--- src/rtl/internal_paths_pkg.sv ---
// Shared constants, stage record and helpers for the internal_paths_pipe slice.
package internal_paths_pkg;

    localparam int unsigned DEF_WIDTH = 8;
    localparam int unsigned DEF_DEPTH = 4;

    typedef struct packed {
        logic                 valid;
        logic [DEF_WIDTH-1:0] data;
    } stage_t;

    // Index widths never collapse to zero bits, even for tiny ranges.
    function automatic int unsigned clog2_min1(input int unsigned n);
        int unsigned r;
        r = $unsigned($clog2(n));
        if (r < 1) begin
            r = 1;
        end
        return r;
    endfunction

endpackage

--- src/rtl/internal_paths_stage.sv ---
// One valid+data register of the elastic pipe; loads from its predecessor when
// the advance chain lets it move.
module internal_paths_stage
    import internal_paths_pkg::*;
#(
    parameter type slot_t = stage_t
) (
    input  logic  clk,
    input  logic  rst_n,
    input  logic  adv,
    input  logic  flush,
    input  slot_t prev,
    output slot_t q
);

    always_ff @(posedge clk) begin
        if (!rst_n) begin
            q <= '0;
        end else if (flush) begin
            q.valid <= 1'b0;
        end else if (adv) begin
            q.valid <= prev.valid;
            // Data only follows real words so bubbles leave the last value in place.
            if (prev.valid) begin
                q.data <= prev.data;
            end
        end
    end

endmodule

--- src/rtl/internal_paths_pipe.sv ---
// Parametrised elastic register pipe with ready/valid ends and a stage tap port.
// Optional occupancy/full outputs are built when INTERNAL_PATHS_PIPE_OCC_EN is defined.
module internal_paths_pipe
    import internal_paths_pkg::*;
#(
    parameter int unsigned WIDTH = DEF_WIDTH,
    parameter int unsigned DEPTH = DEF_DEPTH,
    parameter int unsigned TAP_W = clog2_min1(DEPTH)
) (
    input  logic             clk,
    input  logic             rst_n,
    input  logic             in_valid,
    input  logic [WIDTH-1:0] in_data,
    output logic             in_ready,
    output logic             out_valid,
    output logic [WIDTH-1:0] out_data,
    input  logic             out_ready,
    input  logic             flush,
    input  logic [TAP_W-1:0] tap_sel,
    output logic [WIDTH-1:0] tap_data,
    output logic             tap_valid
`ifdef INTERNAL_PATHS_PIPE_OCC_EN
    ,
    output logic [clog2_min1(DEPTH+1)-1:0] occupancy,
    output logic                           full
`endif
);

    typedef struct packed {
        logic             valid;
        logic [WIDTH-1:0] data;
    } pipe_stage_t;

    pipe_stage_t      st   [DEPTH];
    pipe_stage_t      stin [DEPTH];
    logic [DEPTH-1:0] v;
    logic [DEPTH-1:0] adv;
    logic             blocked;

    for (genvar g = 0; g < DEPTH; g++) begin : g_stage
        if (g == 0) begin : g_head
            assign stin[g] = '{valid: in_valid, data: in_data};
        end else begin : g_link
            assign stin[g] = st[g-1];
        end

        internal_paths_stage #(
            .slot_t (pipe_stage_t)
        ) u_stage (
            .clk   (clk),
            .rst_n (rst_n),
            .adv   (adv[g]),
            .flush (flush),
            .prev  (stin[g]),
            .q     (st[g])
        );

        assign v[g] = st[g].valid;
    end

    // Ripple form of adv[i] = adv[i+1] | ~v[i], evaluated from the output end;
    // a stage is blocked only if it and everything downstream are full and stalled.
    always_comb begin
        adv     = '0;
        blocked = ~out_ready;
        for (int unsigned k = 0; k < DEPTH; k++) begin
            blocked             = blocked & v[DEPTH-1-k];
            adv[DEPTH-1-k]      = ~blocked;
        end
    end

    assign in_ready  = adv[0] & ~flush;
    assign out_valid = v[DEPTH-1];
    assign out_data  = st[DEPTH-1].data;

    always_comb begin
        tap_data  = '0;
        tap_valid = 1'b0;
        for (int unsigned i = 0; i < DEPTH; i++) begin
            if (32'(tap_sel) == i) begin
                tap_data  = st[i].data;
                tap_valid = st[i].valid;
            end
        end
    end

`ifdef INTERNAL_PATHS_PIPE_OCC_EN
    localparam int unsigned OCC_W = clog2_min1(DEPTH + 1);

    logic [OCC_W-1:0] occ;

    // Popcount of the registered valid bits, so it tracks the state after each edge.
    always_comb begin
        occ = '0;
        for (int unsigned i = 0; i < DEPTH; i++) begin
            occ = occ + OCC_W'(v[i]);
        end
    end

    assign occupancy = occ;
    assign full      = (occ == OCC_W'(DEPTH));
`endif

endmodule

--- config.mk ---
export PLATFORM = ihp-sg13g2
export DESIGN_NAME = internal_paths_pipe
export DESIGN_NICKNAME = d
export VERILOG_FILES = /design/src/rtl/internal_paths_pkg.sv /design/src/rtl/internal_paths_stage.sv /design/src/rtl/internal_paths_pipe.sv
export SDC_FILE = /design/constraint.sdc
export NUM_CORES = 1
export LEC_CHECK = 0
export BUFFER_PORTS_ARGS = -buffer_cell sg13g2_buf_2
export CORE_ASPECT_RATIO = 0.6
export CORE_UTILIZATION = 40
export CTS_CLUSTER_SIZE = 7
export DETAILED_ROUTE_END_ITERATION = 8
export PLACE_DENSITY = 0.66
export SLEW_MARGIN = 0
export SYNTH_ARGS = -nofsm -noshare
export SYNTH_HDL_FRONTEND = slang
export SYNTH_HIERARCHICAL = 1
export SYNTH_SLANG_ARGS = --single-unit
export TNS_END_PERCENT = 20
--- constraint.sdc ---
create_clock -name clk -period 2.4 [get_ports clk]
set_input_delay 0.48 -clock clk [delete_from_list [all_inputs] [get_ports clk]]
set_output_delay 0.48 -clock clk [all_outputs]
set_load 0.005 [all_outputs]
# Yosys cells after proc, flatten, opt, wreduce, memory -nomap -nowiden
# Cells that the tools add are included.
dict set report word_totals {
  reg_bits 36
  out_inout_bits 19
}
dict set report op_classes {
  n_eq_ne 3
  n_mux 8
  bitwise_logic 12
  n_reduce_logical 6
}
# operator count
set op_table {}
lappend op_table {{two-way mux 8 bit} 4}
lappend op_table {{AND reduction 3 bit} 4}
lappend op_table {{inverter 1 bit} 7}
lappend op_table {{bitwise AND 1 bit} 5}
lappend op_table {{== test 2 bit, second input constant} 2}
lappend op_table {{two-way mux 1 bit} 4}
lappend op_table {{== test 2 x 1 -> 1 bit, second input constant} 1}
lappend op_table {{logical NOT 2 bit} 1}
lappend op_table {{OR reduction 2 bit} 1}

# Longest topological paths before layout
# Gate-level depths: netlist of the first run.
dict set report logic_depth {
  word_depth 7
  ltp_mapped 6
}

# Hierarchy
# Netlist of the first run, hierarchy kept.
# mod n_inst cells_each area_each_um2 seq_area_each_um2
set by_module_without_submodules {}
lappend by_module_without_submodules {internal_paths_stage 4 41 809.2 440.9}
lappend by_module_without_submodules {internal_paths_pipe 1 19 497.1 0.0}

# Least setup slack after synthesis of the first run
# No wires, ideal clock.
dict set report synth_timing {
  path_type {in2out}
  from {in out_ready}
  to {out in_ready}
  t_arrival_ns 0.758
  path_slack_ns 1.162
  stages 3
  n_path_buf 0
  path_cell_list {nand2b_1 -> nor2_2 -> a21oi_1}
}
dict set report synth_between {
  elab_chain_len 7
}
# element line_no
set synth_lines {}
lappend synth_lines {{start, declared} internal_paths_pipe.sv:17} ;# input logic out_ready,
lappend synth_lines {{inverter 1 bit} internal_paths_pipe.sv:65} ;# blocked = ~out_ready;
lappend synth_lines {{bitwise AND 1 bit (4 in series)} internal_paths_pipe.sv:67} ;# blocked = blocked & v[DEPTH-1-k];
lappend synth_lines {{inverter 1 bit (no source line)} --}
lappend synth_lines {{bitwise AND 1 bit} internal_paths_pipe.sv:72} ;# assign in_ready = adv[0] & ~flush;
lappend synth_lines {{end, declared} internal_paths_pipe.sv:14} ;# output logic in_ready,
# No other way between the ends.

# Final worst setup path of the first run
dict set report layout_timing {
  from {in tap_sel[0]}
  to {out tap_data[4]}
}
dict set report layout_between {
  elab_chain_len 5
  elab_cells_between_ends 8
  classes_between {eq/ne: 3; mux: 4; reduce/logical: 1}
}
# element line_no
set layout_lines {}
lappend layout_lines {{start, declared} internal_paths_pipe.sv:19} ;# input logic [TAP_W-1:0] tap_sel,
lappend layout_lines {{logical NOT 2 bit} internal_paths_pipe.sv:80} ;# if (32'(tap_sel) == i) begin
lappend layout_lines {{two-way mux 8 bit (3 in series)} internal_paths_pipe.sv:80}
lappend layout_lines {{two-way mux 8 bit (*)} internal_paths_pipe.sv:80}
lappend layout_lines {{end, declared} internal_paths_pipe.sv:20} ;# output logic [WIDTH-1:0] tap_data,
# Mark *: on every way between the ends. The rest lies on a longest branch, timed or not.

==> results.md, run 1 <==
* Effective utilization at floorplan at 41.82%
* Cell at the root of the clock tree: sg13g2_buf_4
* Vias after detailed routing at 1352
* Count of buffers inserted at the top-level ports at 33
* Number of setup violations in the final report at 0
* Status: completed
* Floorplan row count at 19
* Flip-flop count of the largest register, all copies and words added at 36
* Worst clock skew at 0.004141 ns
* CTS H-Tree Depth at 3
* Worst slew margin at 77.50%
* Half-perimeter wire length after detailed placement at 4.746 mm
* Cell area power density at 271.0 mW/mm2
* Per-instance average area after synthesis at 20.40 um2
* WS Path Type: primary input to output pin
* Top reg by flops: g_stage.u_stage/q
* Post-CTS resize count at 0
* Overflow after GRT at 0
* Maximum fanout count along the critical path at 5
* Biggest registers after layout: g_stage.u_stage/q (36)
* Via count of the first global-routing pass at 1518
* TritonCTS sink count at 36
* CTS tree: done
* Total I/O pin count at 34
* Actual slew at the worst max-slew pin at 0.5642 ns
* Metal3 WL at 3.378 mm
* Critical path startpoint category: primary input
* Post-synthesis sequential element count at 36
* Fmax achieved at 600.7 MHz
* Routed length on Metal2 at 2.479 mm
* Hold WC Path Type: flop to flop
* Die Width at 159.7 um
* Endpoints failing hold at 0
* Max-fanout violation count at 0
* Cell area after technology mapping at 0.003734 mm2
* Final slew viol count at 0
* Minimum clock period at 1.665 ns
* Vias per cell at 5.064
* Required @ worst endpoint at 1.92 ns
* Detailed-route DRC error count at 0
* Global routing Metal2 resource utilization at 9.186%
* Antenna-violating nets left at 0
* Grt Metal3 use at 10.21%
* Worst Setup End Kind: output pin
* Detailed-routed wire length on Metal4 at 0 um
* Area enclosed by the die boundary at 0.01755 mm2
* Global routing's busiest layer: Metal3
* Metal4 Resource Use GR at 0%
* Share of Yosys cell area claimed by the top area cell type at 47.23%
* Setup TNS at 0 ns
* Area growth from synthesis to layout at 16.47%
* Largest net degree at the start of global routing at 9
* Total leakage power at 305.3 nW
* Overall Global Routing Usage at 4.902%
* Core box area at 0.008929 mm2
* Seq/Total Area, Yosys at 47.23%
* Share of post-route cells with drive strength above 1 at 16.10%
* Clock Tree Buf Depth at 2
* Clock-pin slew on the worst setup and hold paths at 0.04 ns
* Cell type contributing the most total cell area after synthesis: sg13g2_dfrbpq_1
* Max-Cap Viols at 0
* Synthesized instance count at 183
* Violation count after the first detailed-route iteration at 31
* Detailed-route wire length per cell at 21.94 um
* Placer's final routability congestion estimate at 0.4751
* Wire length of the first global-routing pass at 9.439 mm
* Number of warning messages in the yosys log at 7
* Number of well taps at 0
* # nets final at 280
* Diodes inserted at 0
* Inserted Clock Buffers at 9
* Setup repair after global routing missed its margin: false
* Tcrit/Tclk final at 69.36%
* Number of distinct library cell variants in the gate-level netlist after synthesis at 14
* WHS at 0.3431 ns
* Number of post-CTS setup repair buffers at 0
* Area contributors post-synth: sg13g2_dfrbpq_1 (47%), sg13g2_and2_1 (16%), sg13g2_mux2_1 (16%), sg13g2_mux4_1 (9.2%), sg13g2_buf_16 (2.4%)
* Die boundary height at 109.8 um
* Initial antenna violation count at 0
* Clock latency at the later pin of the worst-skew pair at 0.22 ns
* Worst path arrival time at 1.18 ns
* DRT Wirelength at 5.858 mm
* Length of the first detailed-routing pass in iterations at 4
* Worst-case vdd ir drop at 2.924 mV
* Hold-fix buffers at CTS at 0
[cells in the final DEF, fill, tap and decap left out]
master / count
sg13g2_nand2b_1: 9
sg13g2_nand3b_1: 4
sg13g2_buf_1: 16
sg13g2_buf_4: 9
sg13g2_inv_1: 6
sg13g2_mux4_1: 9
sg13g2_tiehi: 36
sg13g2_nand2_1: 6
sg13g2_buf_2: 33
sg13g2_and2_1: 65
sg13g2_mux2_1: 32
sg13g2_dfrbpq_1: 36
sg13g2_a21oi_1: 5
sg13g2_nor2_2: 1
[cell type report]
class                      count  area, um2
clock buffer                   9      130.6
clock inverter                 4      21.77
tie                           36      261.3
multi-input combinational    131       1745
fill                         525       4580
sequential                    36       1764
inverter                       2      10.89
timing repair buffer          49      415.5
[cell families after synthesis]
family	after synthesis	synth area share [%]
and+or+nand+nor	85	20.80
muxes	41	24.73
DFF	36	47.23
buffers and inverters	12	5.248
AOI/OAI and AO/OA	5	1.215
other	4	0.7775
[routing by layer]
| metal | share of wire, % | up-vias |
|---|---|---|
| Metal5 | 0 | - |
| Metal3 | 58 | 0 |
| Metal2 | 42 | 570 |
| Metal4 | 0 | 0 |
| Metal1 | - | 782 |
[stage by stage]
stage               util, %  instance area [um2]  setup WS (ns)  cells  total power [mW]
CTS                   48.71                 4349         0.7245    267             1.191
floorplan                 -                 3966          1.162    215            0.8905
global route          48.71                 4349         0.6956    267             1.220
finish                48.71                 4349         0.7353    267             1.178
detailed placement    47.00                 4197         0.7249    254            0.9095
global placement      47.00                 4197         0.7355    254            0.9088
[worst max-delay path: stages]
cell and delay [ns]:
sg13g2_buf_2 0.13, sg13g2_buf_1 0.22, sg13g2_mux4_1 0.28, sg13g2_buf_2 0.08
[final timing paths]
check             cells past startpoint               startpoint                       to  slack (ns)
hold reg to reg                       2  g_stage[0].u_stage/q[8]  g_stage[1].u_stage/q[8]        0.34
hold / removal                        2  g_stage[0].u_stage/q[8]  g_stage[1].u_stage/q[8]        0.34
setup / recovery                      4               tap_sel[0]              tap_data[4]        0.74
setup reg to reg                      5  g_stage[3].u_stage/q[8]  g_stage[2].u_stage/q[7]        1.14
[power by group]
group          total [mW]  switching (mW)  internal [mW]
registers           0.825         0.00507          0.820
logic              0.0744          0.0316         0.0428
clock network       0.279           0.136          0.142
[cell usage after synthesis (all sizes together)]
master,number
nor2,1
tiehi,4
and2,65
nand2,6
buf,10
mux4,9
inv,2
nand3b,4
a21oi,5
mux2,32
dfrbpq,36
nand2b,9
Note: power is estimated with default switching activity, not from simulation.
==> run 2: changes to the inputs <==
Settings changed: ABC_AREA set to 1.
Clock period 2.4 ns to 1.6 ns, I/O delays scaled along.
==> run 2 against run 1 <==
Against the previous run: combinational power is 83% higher; hold slack worse by 0.062 ns; power grew 55%; largest power group unchanged.
==> results.md, run 2 <==
* Violation count after the first detailed-route iteration at 77
* Minimum clock period at 1.272 ns
* Worst clock skew at 0.004456 ns
* Vias per cell at 4.536
* Setup repair after global routing missed its margin: false
* Count of buffers inserted at the top-level ports at 33
* Number of post-CTS setup repair buffers at 0
* Cell area after technology mapping at 0.004019 mm2
* Predominant post-synthesis flop cell: sg13g2_dfrbpq_1
* CTS tree: done
* Worst hold path cell count at 3
* Setup slack of the critical path after layout at 0.3280 ns
* Most frequent cells in the layout: sg13g2_nand2_1 (77), sg13g2_inv_1 (44), sg13g2_nor2b_1 (41)
* Detailed-route DRC error count at 0
* Crit Reg-Reg Startpoint: g_stage[2].u_stage/q[8]
* Overall Global Routing Usage at 5.452%
* DRT Wirelength at 6.758 mm
* Clock Tree Buf Depth at 2
* Number of warning messages in the yosys log at 7
* Final slew viol count at 0
* Most common library cell in the layout ignoring fill and taps: sg13g2_nand2_1
* Antenna-violating nets left at 0
* Wire length of the first global-routing pass at 11.17 mm
* Flip-flop count of the largest register, all copies and words added at 36
* Diodes inserted at 0
* Floorplan row count at 20
* Via count of the first global-routing pass at 1847
* Die boundary height at 112.6 um
* Area growth from synthesis to layout at 14.31%
* Area contributors post-synth: sg13g2_dfrbpq_1 (44%), sg13g2_nand2_1 (14%), sg13g2_nor2b_1 (9.3%), sg13g2_nand2b_1 (8.1%), sg13g2_inv_1 (5.4%)
* Length of the first detailed-routing pass in iterations at 4
* Total leakage power at 336.2 nW
* Hold-fix buffers at CTS at 0
* Worst Setup End Kind: output pin
* Start point of the critical path: g_stage[2].u_stage/q[8]
* Effective utilization at floorplan at 41.17%
* Total instance count after detailed placement at 364
* Synthesized instance count at 301
* Clock latency at the later pin of the worst-skew pair at 0.23 ns
* Per-instance average area after synthesis at 13.35 um2
* Actual slew at the worst max-slew pin at 0.3713 ns
* Metal4 Resource Use GR at 0%
* Inserted Clock Buffers at 9
* Cell area power density at 396.5 mW/mm2
* Biggest registers after layout: g_stage.u_stage/q (36)
* Post-synthesis sequential element count at 36
* Worst path arrival time at 0.95 ns
* Endpoints failing hold at 0
* Number of well taps at 0
* WS Path Type: flop to output pin
* Top reg by flops: g_stage.u_stage/q
* Worst setup timing slack at the placement stage at 0.3234 ns
* Global routing's busiest layer: Metal2
* Critical path startpoint category: flop
* Clock-pin slew on the worst setup and hold paths at 0.04 ns
* Area enclosed by the die boundary at 0.01852 mm2
* Core box area at 0.009761 mm2
* Overflow after GRT at 0
* Tcrit/Tclk final at 79.50%
* # nets final at 390
* Share of post-route cells with drive strength above 1 at 18.57%
* Largest net degree at the start of global routing at 9
* Post-synth top cells: sg13g2_nand2_1 (77), sg13g2_nor2b_1 (41), sg13g2_inv_1 (40)
* Worst-case vdd ir drop at 14.76 mV
* Placer's final routability congestion estimate at 0.4689
* Cell type contributing the most total cell area after synthesis: sg13g2_dfrbpq_1
* Share of Yosys cell area claimed by the top area cell type at 43.88%
* Number of setup violations in the final report at 0
* Worst slew margin at 85.19%
* Die Width at 164.4 um
* Max-Cap Viols at 0
* Max-fanout violation count at 0
* Most numerous cell in the Yosys netlist: sg13g2_nand2_1
* Maximum fanout count along the critical path at 6
* Half-perimeter wire length after detailed placement at 5.552 mm
* Vias after detailed routing at 1710
* Setup TNS at 0 ns
* Detailed-route wire length per cell at 17.93 um
* Startpoint of the lowest-slack hold path: in_valid
* Seq/Total Area, Yosys at 43.88%
* R2R depth at 6
* CTS H-Tree Depth at 3
* Initial antenna violation count at 0
* Required @ worst endpoint at 1.28 ns
* Fmax achieved at 786.2 MHz
* Total I/O pin count at 34
* Final Instance Count excl. Fillers at 377
* Status: completed
* Global routing Metal2 resource utilization at 11.99%
* Grt Metal3 use at 9.985%
* Cell at the root of the clock tree: sg13g2_buf_4
* TritonCTS sink count at 36
* Number of distinct library cell variants in the gate-level netlist after synthesis at 18
* Post-CTS resize count at 0
* Hold WC Path Type: primary input to flop
[run 2: cell count changes after synthesis, sizes merged, moves of 17 or more]
cell,delta
nand2,+78
inv,+45
nor2b,+53
and2,-65
a21oi,+17
mux2,-32
nand2b,+27
[run 2: area by class of cell]
type	instances	area [um2]
fill	628	5167
multi-input combinational	206	1791
sequential	36	1764
timing repair buffer	39	342.9
inverter	47	283.0
tie	36	261.3
clock buffer	9	130.6
clock inverter	4	21.77
[run 2: power breakdown]
group	internal, mW	total [mW]	switching, mW
clock network	0.213	0.429	0.216
logic	0.0640	0.136	0.0722
registers	1.24	1.26	0.0121
total	1.52	1.82	0.300
[run 2: through the flow]
stage          utilization (%)  area (um2)  hold WS [ns]  power, mW
3_3_place_gp             45.50        4442        0.3219      1.405
2_1_floorplan                -        4251        0.3000      1.370
6_report                 47.06        4594        0.2811      1.822
5_1_grt                  47.06        4594        0.2616      1.896
4_1_cts                  47.06        4594        0.2703      1.834
3_5_place_dp             45.50        4442        0.3270      1.407
[run 2: worst max-delay path, cell delays in order (launching register included)]
cell	delay (ns)
sg13g2_dfrbpq_1	0.24
sg13g2_nand3_1	0.21
sg13g2_nor3_2	0.13
sg13g2_nor2b_1	0.06
sg13g2_buf_2	0.08
[run 2: cells by family (layout without fill, tap and decap cells)]
group | count (synthesis) | count (layout) | synth area share (%)
AO/OA/AOI/OAI | 22 | 22 | 4.966
buffers and inverters | 55 | 99 | 10.84
flip-flops | 36 | 36 | 43.88
other | 4 | 36 | 0.7223
AND/OR/NAND/NOR | 184 | 184 | 39.59
[run 2: final timing paths]
| path | end | slack [ns] |
|---|---|---|
| max | in_ready | 0.33 |
| min | g_stage[0].u_stage/q[8] | 0.28 |
| max reg2reg | g_stage[0].u_stage/q[2] | 0.46 |
| min reg2reg | g_stage[3].u_stage/q[8] | 0.34 |
[run 2: metal layers]
layer,vias to the layer above,wire length (um)
Metal3,10,3358
Metal1,1033,-
Metal5,-,0
Metal2,667,3350
Metal4,0,49
==> run 3: changes to the inputs <==
Clock period 1.6 ns to 1.2 ns, I/O delays scaled along.
==> run 3 against run 2 <==
Against the previous run: combinational power up 39%; non-clock buffer count up 9; setup slack got worse by 0.19 ns; hold slack got worse by 0.074 ns; critical path depth stayed put; largest power group unchanged.
==> results.md, run 3 (synthesis results as in run 2) <==
* Hold-fix buffers at CTS at 0
* Clock network fraction of design power at 23.6%
* Share of post-route cells with drive strength above 1 at 19.43%
* Vias after detailed routing at 1783
* Worst setup timing slack at the placement stage at 0.06249 ns
* Number of post-CTS setup repair buffers at 0
* Largest net degree at the start of global routing at 9
* Endpoints failing hold at 0
* Setup slack, reg-to-reg at 0.15 ns
* Critical path startpoint category: flop
* Total leakage power at 332.1 nW
* Number of setup violations in the final report at 0
* DP Area at 0.004521 mm2
* Clock latency at the later pin of the worst-skew pair at 0.22 ns
* Violation count after the first detailed-route iteration at 73
* Detailed-route wire length per cell at 18.27 um
* Die Width at 164.4 um
* Area enclosed by the die boundary at 0.01852 mm2
* Net switching power at 0.4052 mW
* Overall Global Routing Usage at 5.638%
* Final Instance Count excl. Fillers at 386
* Top reg by flops: g_stage.u_stage/q
* Post-CTS resize count at 0
* Sequential fraction of design power at 68.7%
* Setup repair after global routing missed its margin: false
* Clock-pin slew on the worst setup and hold paths at 0.04 ns
* Crit Reg-Reg Startpoint: g_stage[3].u_stage/q[8]
* Placer's final routability congestion estimate at 0.4704
* DRT Wirelength at 7.054 mm
* Max-Cap Viols at 0
* R2R depth at 7
* Worst slew margin at 86.01%
* Floorplan row count at 20
* Setup slack of the critical path after layout at 0.1395 ns
* Antenna-violating nets left at 0
* # nets final at 399
* Worst hold endpoint: g_stage[0].u_stage/q[8]
* Worst Setup End Kind: output pin
* Detailed-route DRC error count at 0
* Initial antenna violation count at 0
* Total instance count after detailed placement at 373
* Core box area at 0.009761 mm2
* Fmax achieved at 942.9 MHz
* Internal power consumption at 2.033 mW
* Length of the first detailed-routing pass in iterations at 4
* Wire length of the first global-routing pass at 11.63 mm
* Via count of the first global-routing pass at 1901
* Max-fanout violation count at 0
* CTS tree: done
* CTS H-Tree Depth at 3
* Status: completed
* Setup TNS at 0 ns
* Cell at the root of the clock tree: sg13g2_buf_4
* Worst clock skew at 0.001764 ns
* Final slew viol count at 0
* Cell area power density at 521.7 mW/mm2
* Logic pwr share at 7.8%
* Maximum fanout count along the critical path at 4
* Die boundary height at 112.6 um
* Total I/O pin count at 34
* Overflow after GRT at 0
* TritonCTS sink count at 36
* Inserted Clock Buffers at 9
* Flip-flop count of the largest register, all copies and words added at 36
* Tcrit/Tclk final at 88.38%
* Most common library cell in the layout ignoring fill and taps: sg13g2_nand2_1
* Worst-case vdd ir drop at 5.743 mV
* Worst flop-to-flop path endpoint: g_stage[0].u_stage/q[2]
* Diodes inserted at 0
* Half-perimeter wire length after detailed placement at 5.683 mm
* Required @ worst endpoint at 0.96 ns
* Minimum clock period at 1.061 ns
* Startpoint of the lowest-slack hold path: in_valid
* Vias per cell at 4.619
* Worst hold path cell count at 3
* Hold WC Path Type: primary input to flop
* Area growth from synthesis to layout at 16.30%
* WS Path Type: flop to output pin
* Layout filler cell count at 624
* Number of well taps at 0
* WHS at 0.2074 ns
* Most frequent cells in the layout: sg13g2_nand2_1 (77), sg13g2_inv_1 (44), sg13g2_nor2b_1 (41)
* Biggest registers after layout: g_stage.u_stage/q (36)
* Count of buffers inserted at the top-level ports at 33
* Switch share at 16.62%
* Non-Filler Cell Area, Final at 0.004674 mm2
* Worst path arrival time at 0.82 ns
* Actual slew at the worst max-slew pin at 0.3508 ns
* Clock Tree Buf Depth at 2
* Effective utilization at floorplan at 41.17%
==> run 3: cell type report <==
cell class / instances / area, um2 / area share [%]
Tie cell: 36 / 261.3 / 5.590
Multi-Input combinational cell: 206 / 1791 / 38.32
Inverter: 47 / 283.0 / 6.056
Sequential cell: 36 / 1764 / 37.73
Timing Repair Buffer: 48 / 422.8 / 9.045
Clock inverter: 4 / 21.77 / 0.4658
Clock buffer: 9 / 130.6 / 2.795
==> run 3: critical path, stage by stage, from the launching register on <==
cell	delay [ns]
sg13g2_dfrbpq_1	0.22
sg13g2_nand3_1	0.13
sg13g2_nor3_2	0.11
sg13g2_nor2b_1	0.06
sg13g2_buf_2	0.08
==> run 3: worst max-delay path by stage <==
| stage | start | endpoint | slack, ns | cells past startpoint |
|---|---|---|---|---|
| floorplan | out_ready | g_stage[0].u_stage/q[2] | 0.22 | 8 |
| global placement | out_ready | g_stage[0].u_stage/q[3] | 0.07 | 9 |
| detailed placement | out_ready | g_stage[0].u_stage/q[3] | 0.06 | 9 |
| CTS | g_stage[3].u_stage/q[8] | in_ready | 0.12 | 4 |
| global route | g_stage[3].u_stage/q[8] | g_stage[3].u_stage/q[5] | 0.02 | 6 |
| finish | g_stage[3].u_stage/q[8] | in_ready | 0.14 | 4 |
==> run 3: power by group through the flow <==
stage	Combinational [mW]	Clock, mW	Sequential [mW]
after floorplan	0.140	0	1.69
after global placement	0.185	0	1.69
after CTS	0.190	0.598	1.67
after global routing	0.215	0.652	1.68
final	0.189	0.575	1.67
after detailed placement	0.189	0	1.69
==> run 3: layer usage <==
layer   up-vias  GRT usage [%]  wire [um]
Metal5        -              0          0
Metal4        0              0        136
Metal3       25          9.889       3332
Metal2      712          12.97       3586
Metal1     1046              -          -
==> run 3: through the flow <==
step | total power [mW] | util (%)
finish | 2.438 | 47.88
global route | 2.543 | 47.88
CTS | 2.462 | 47.88
detailed placement | 1.883 | 46.32
global placement | 1.878 | 46.32
floorplan | 1.827 | -
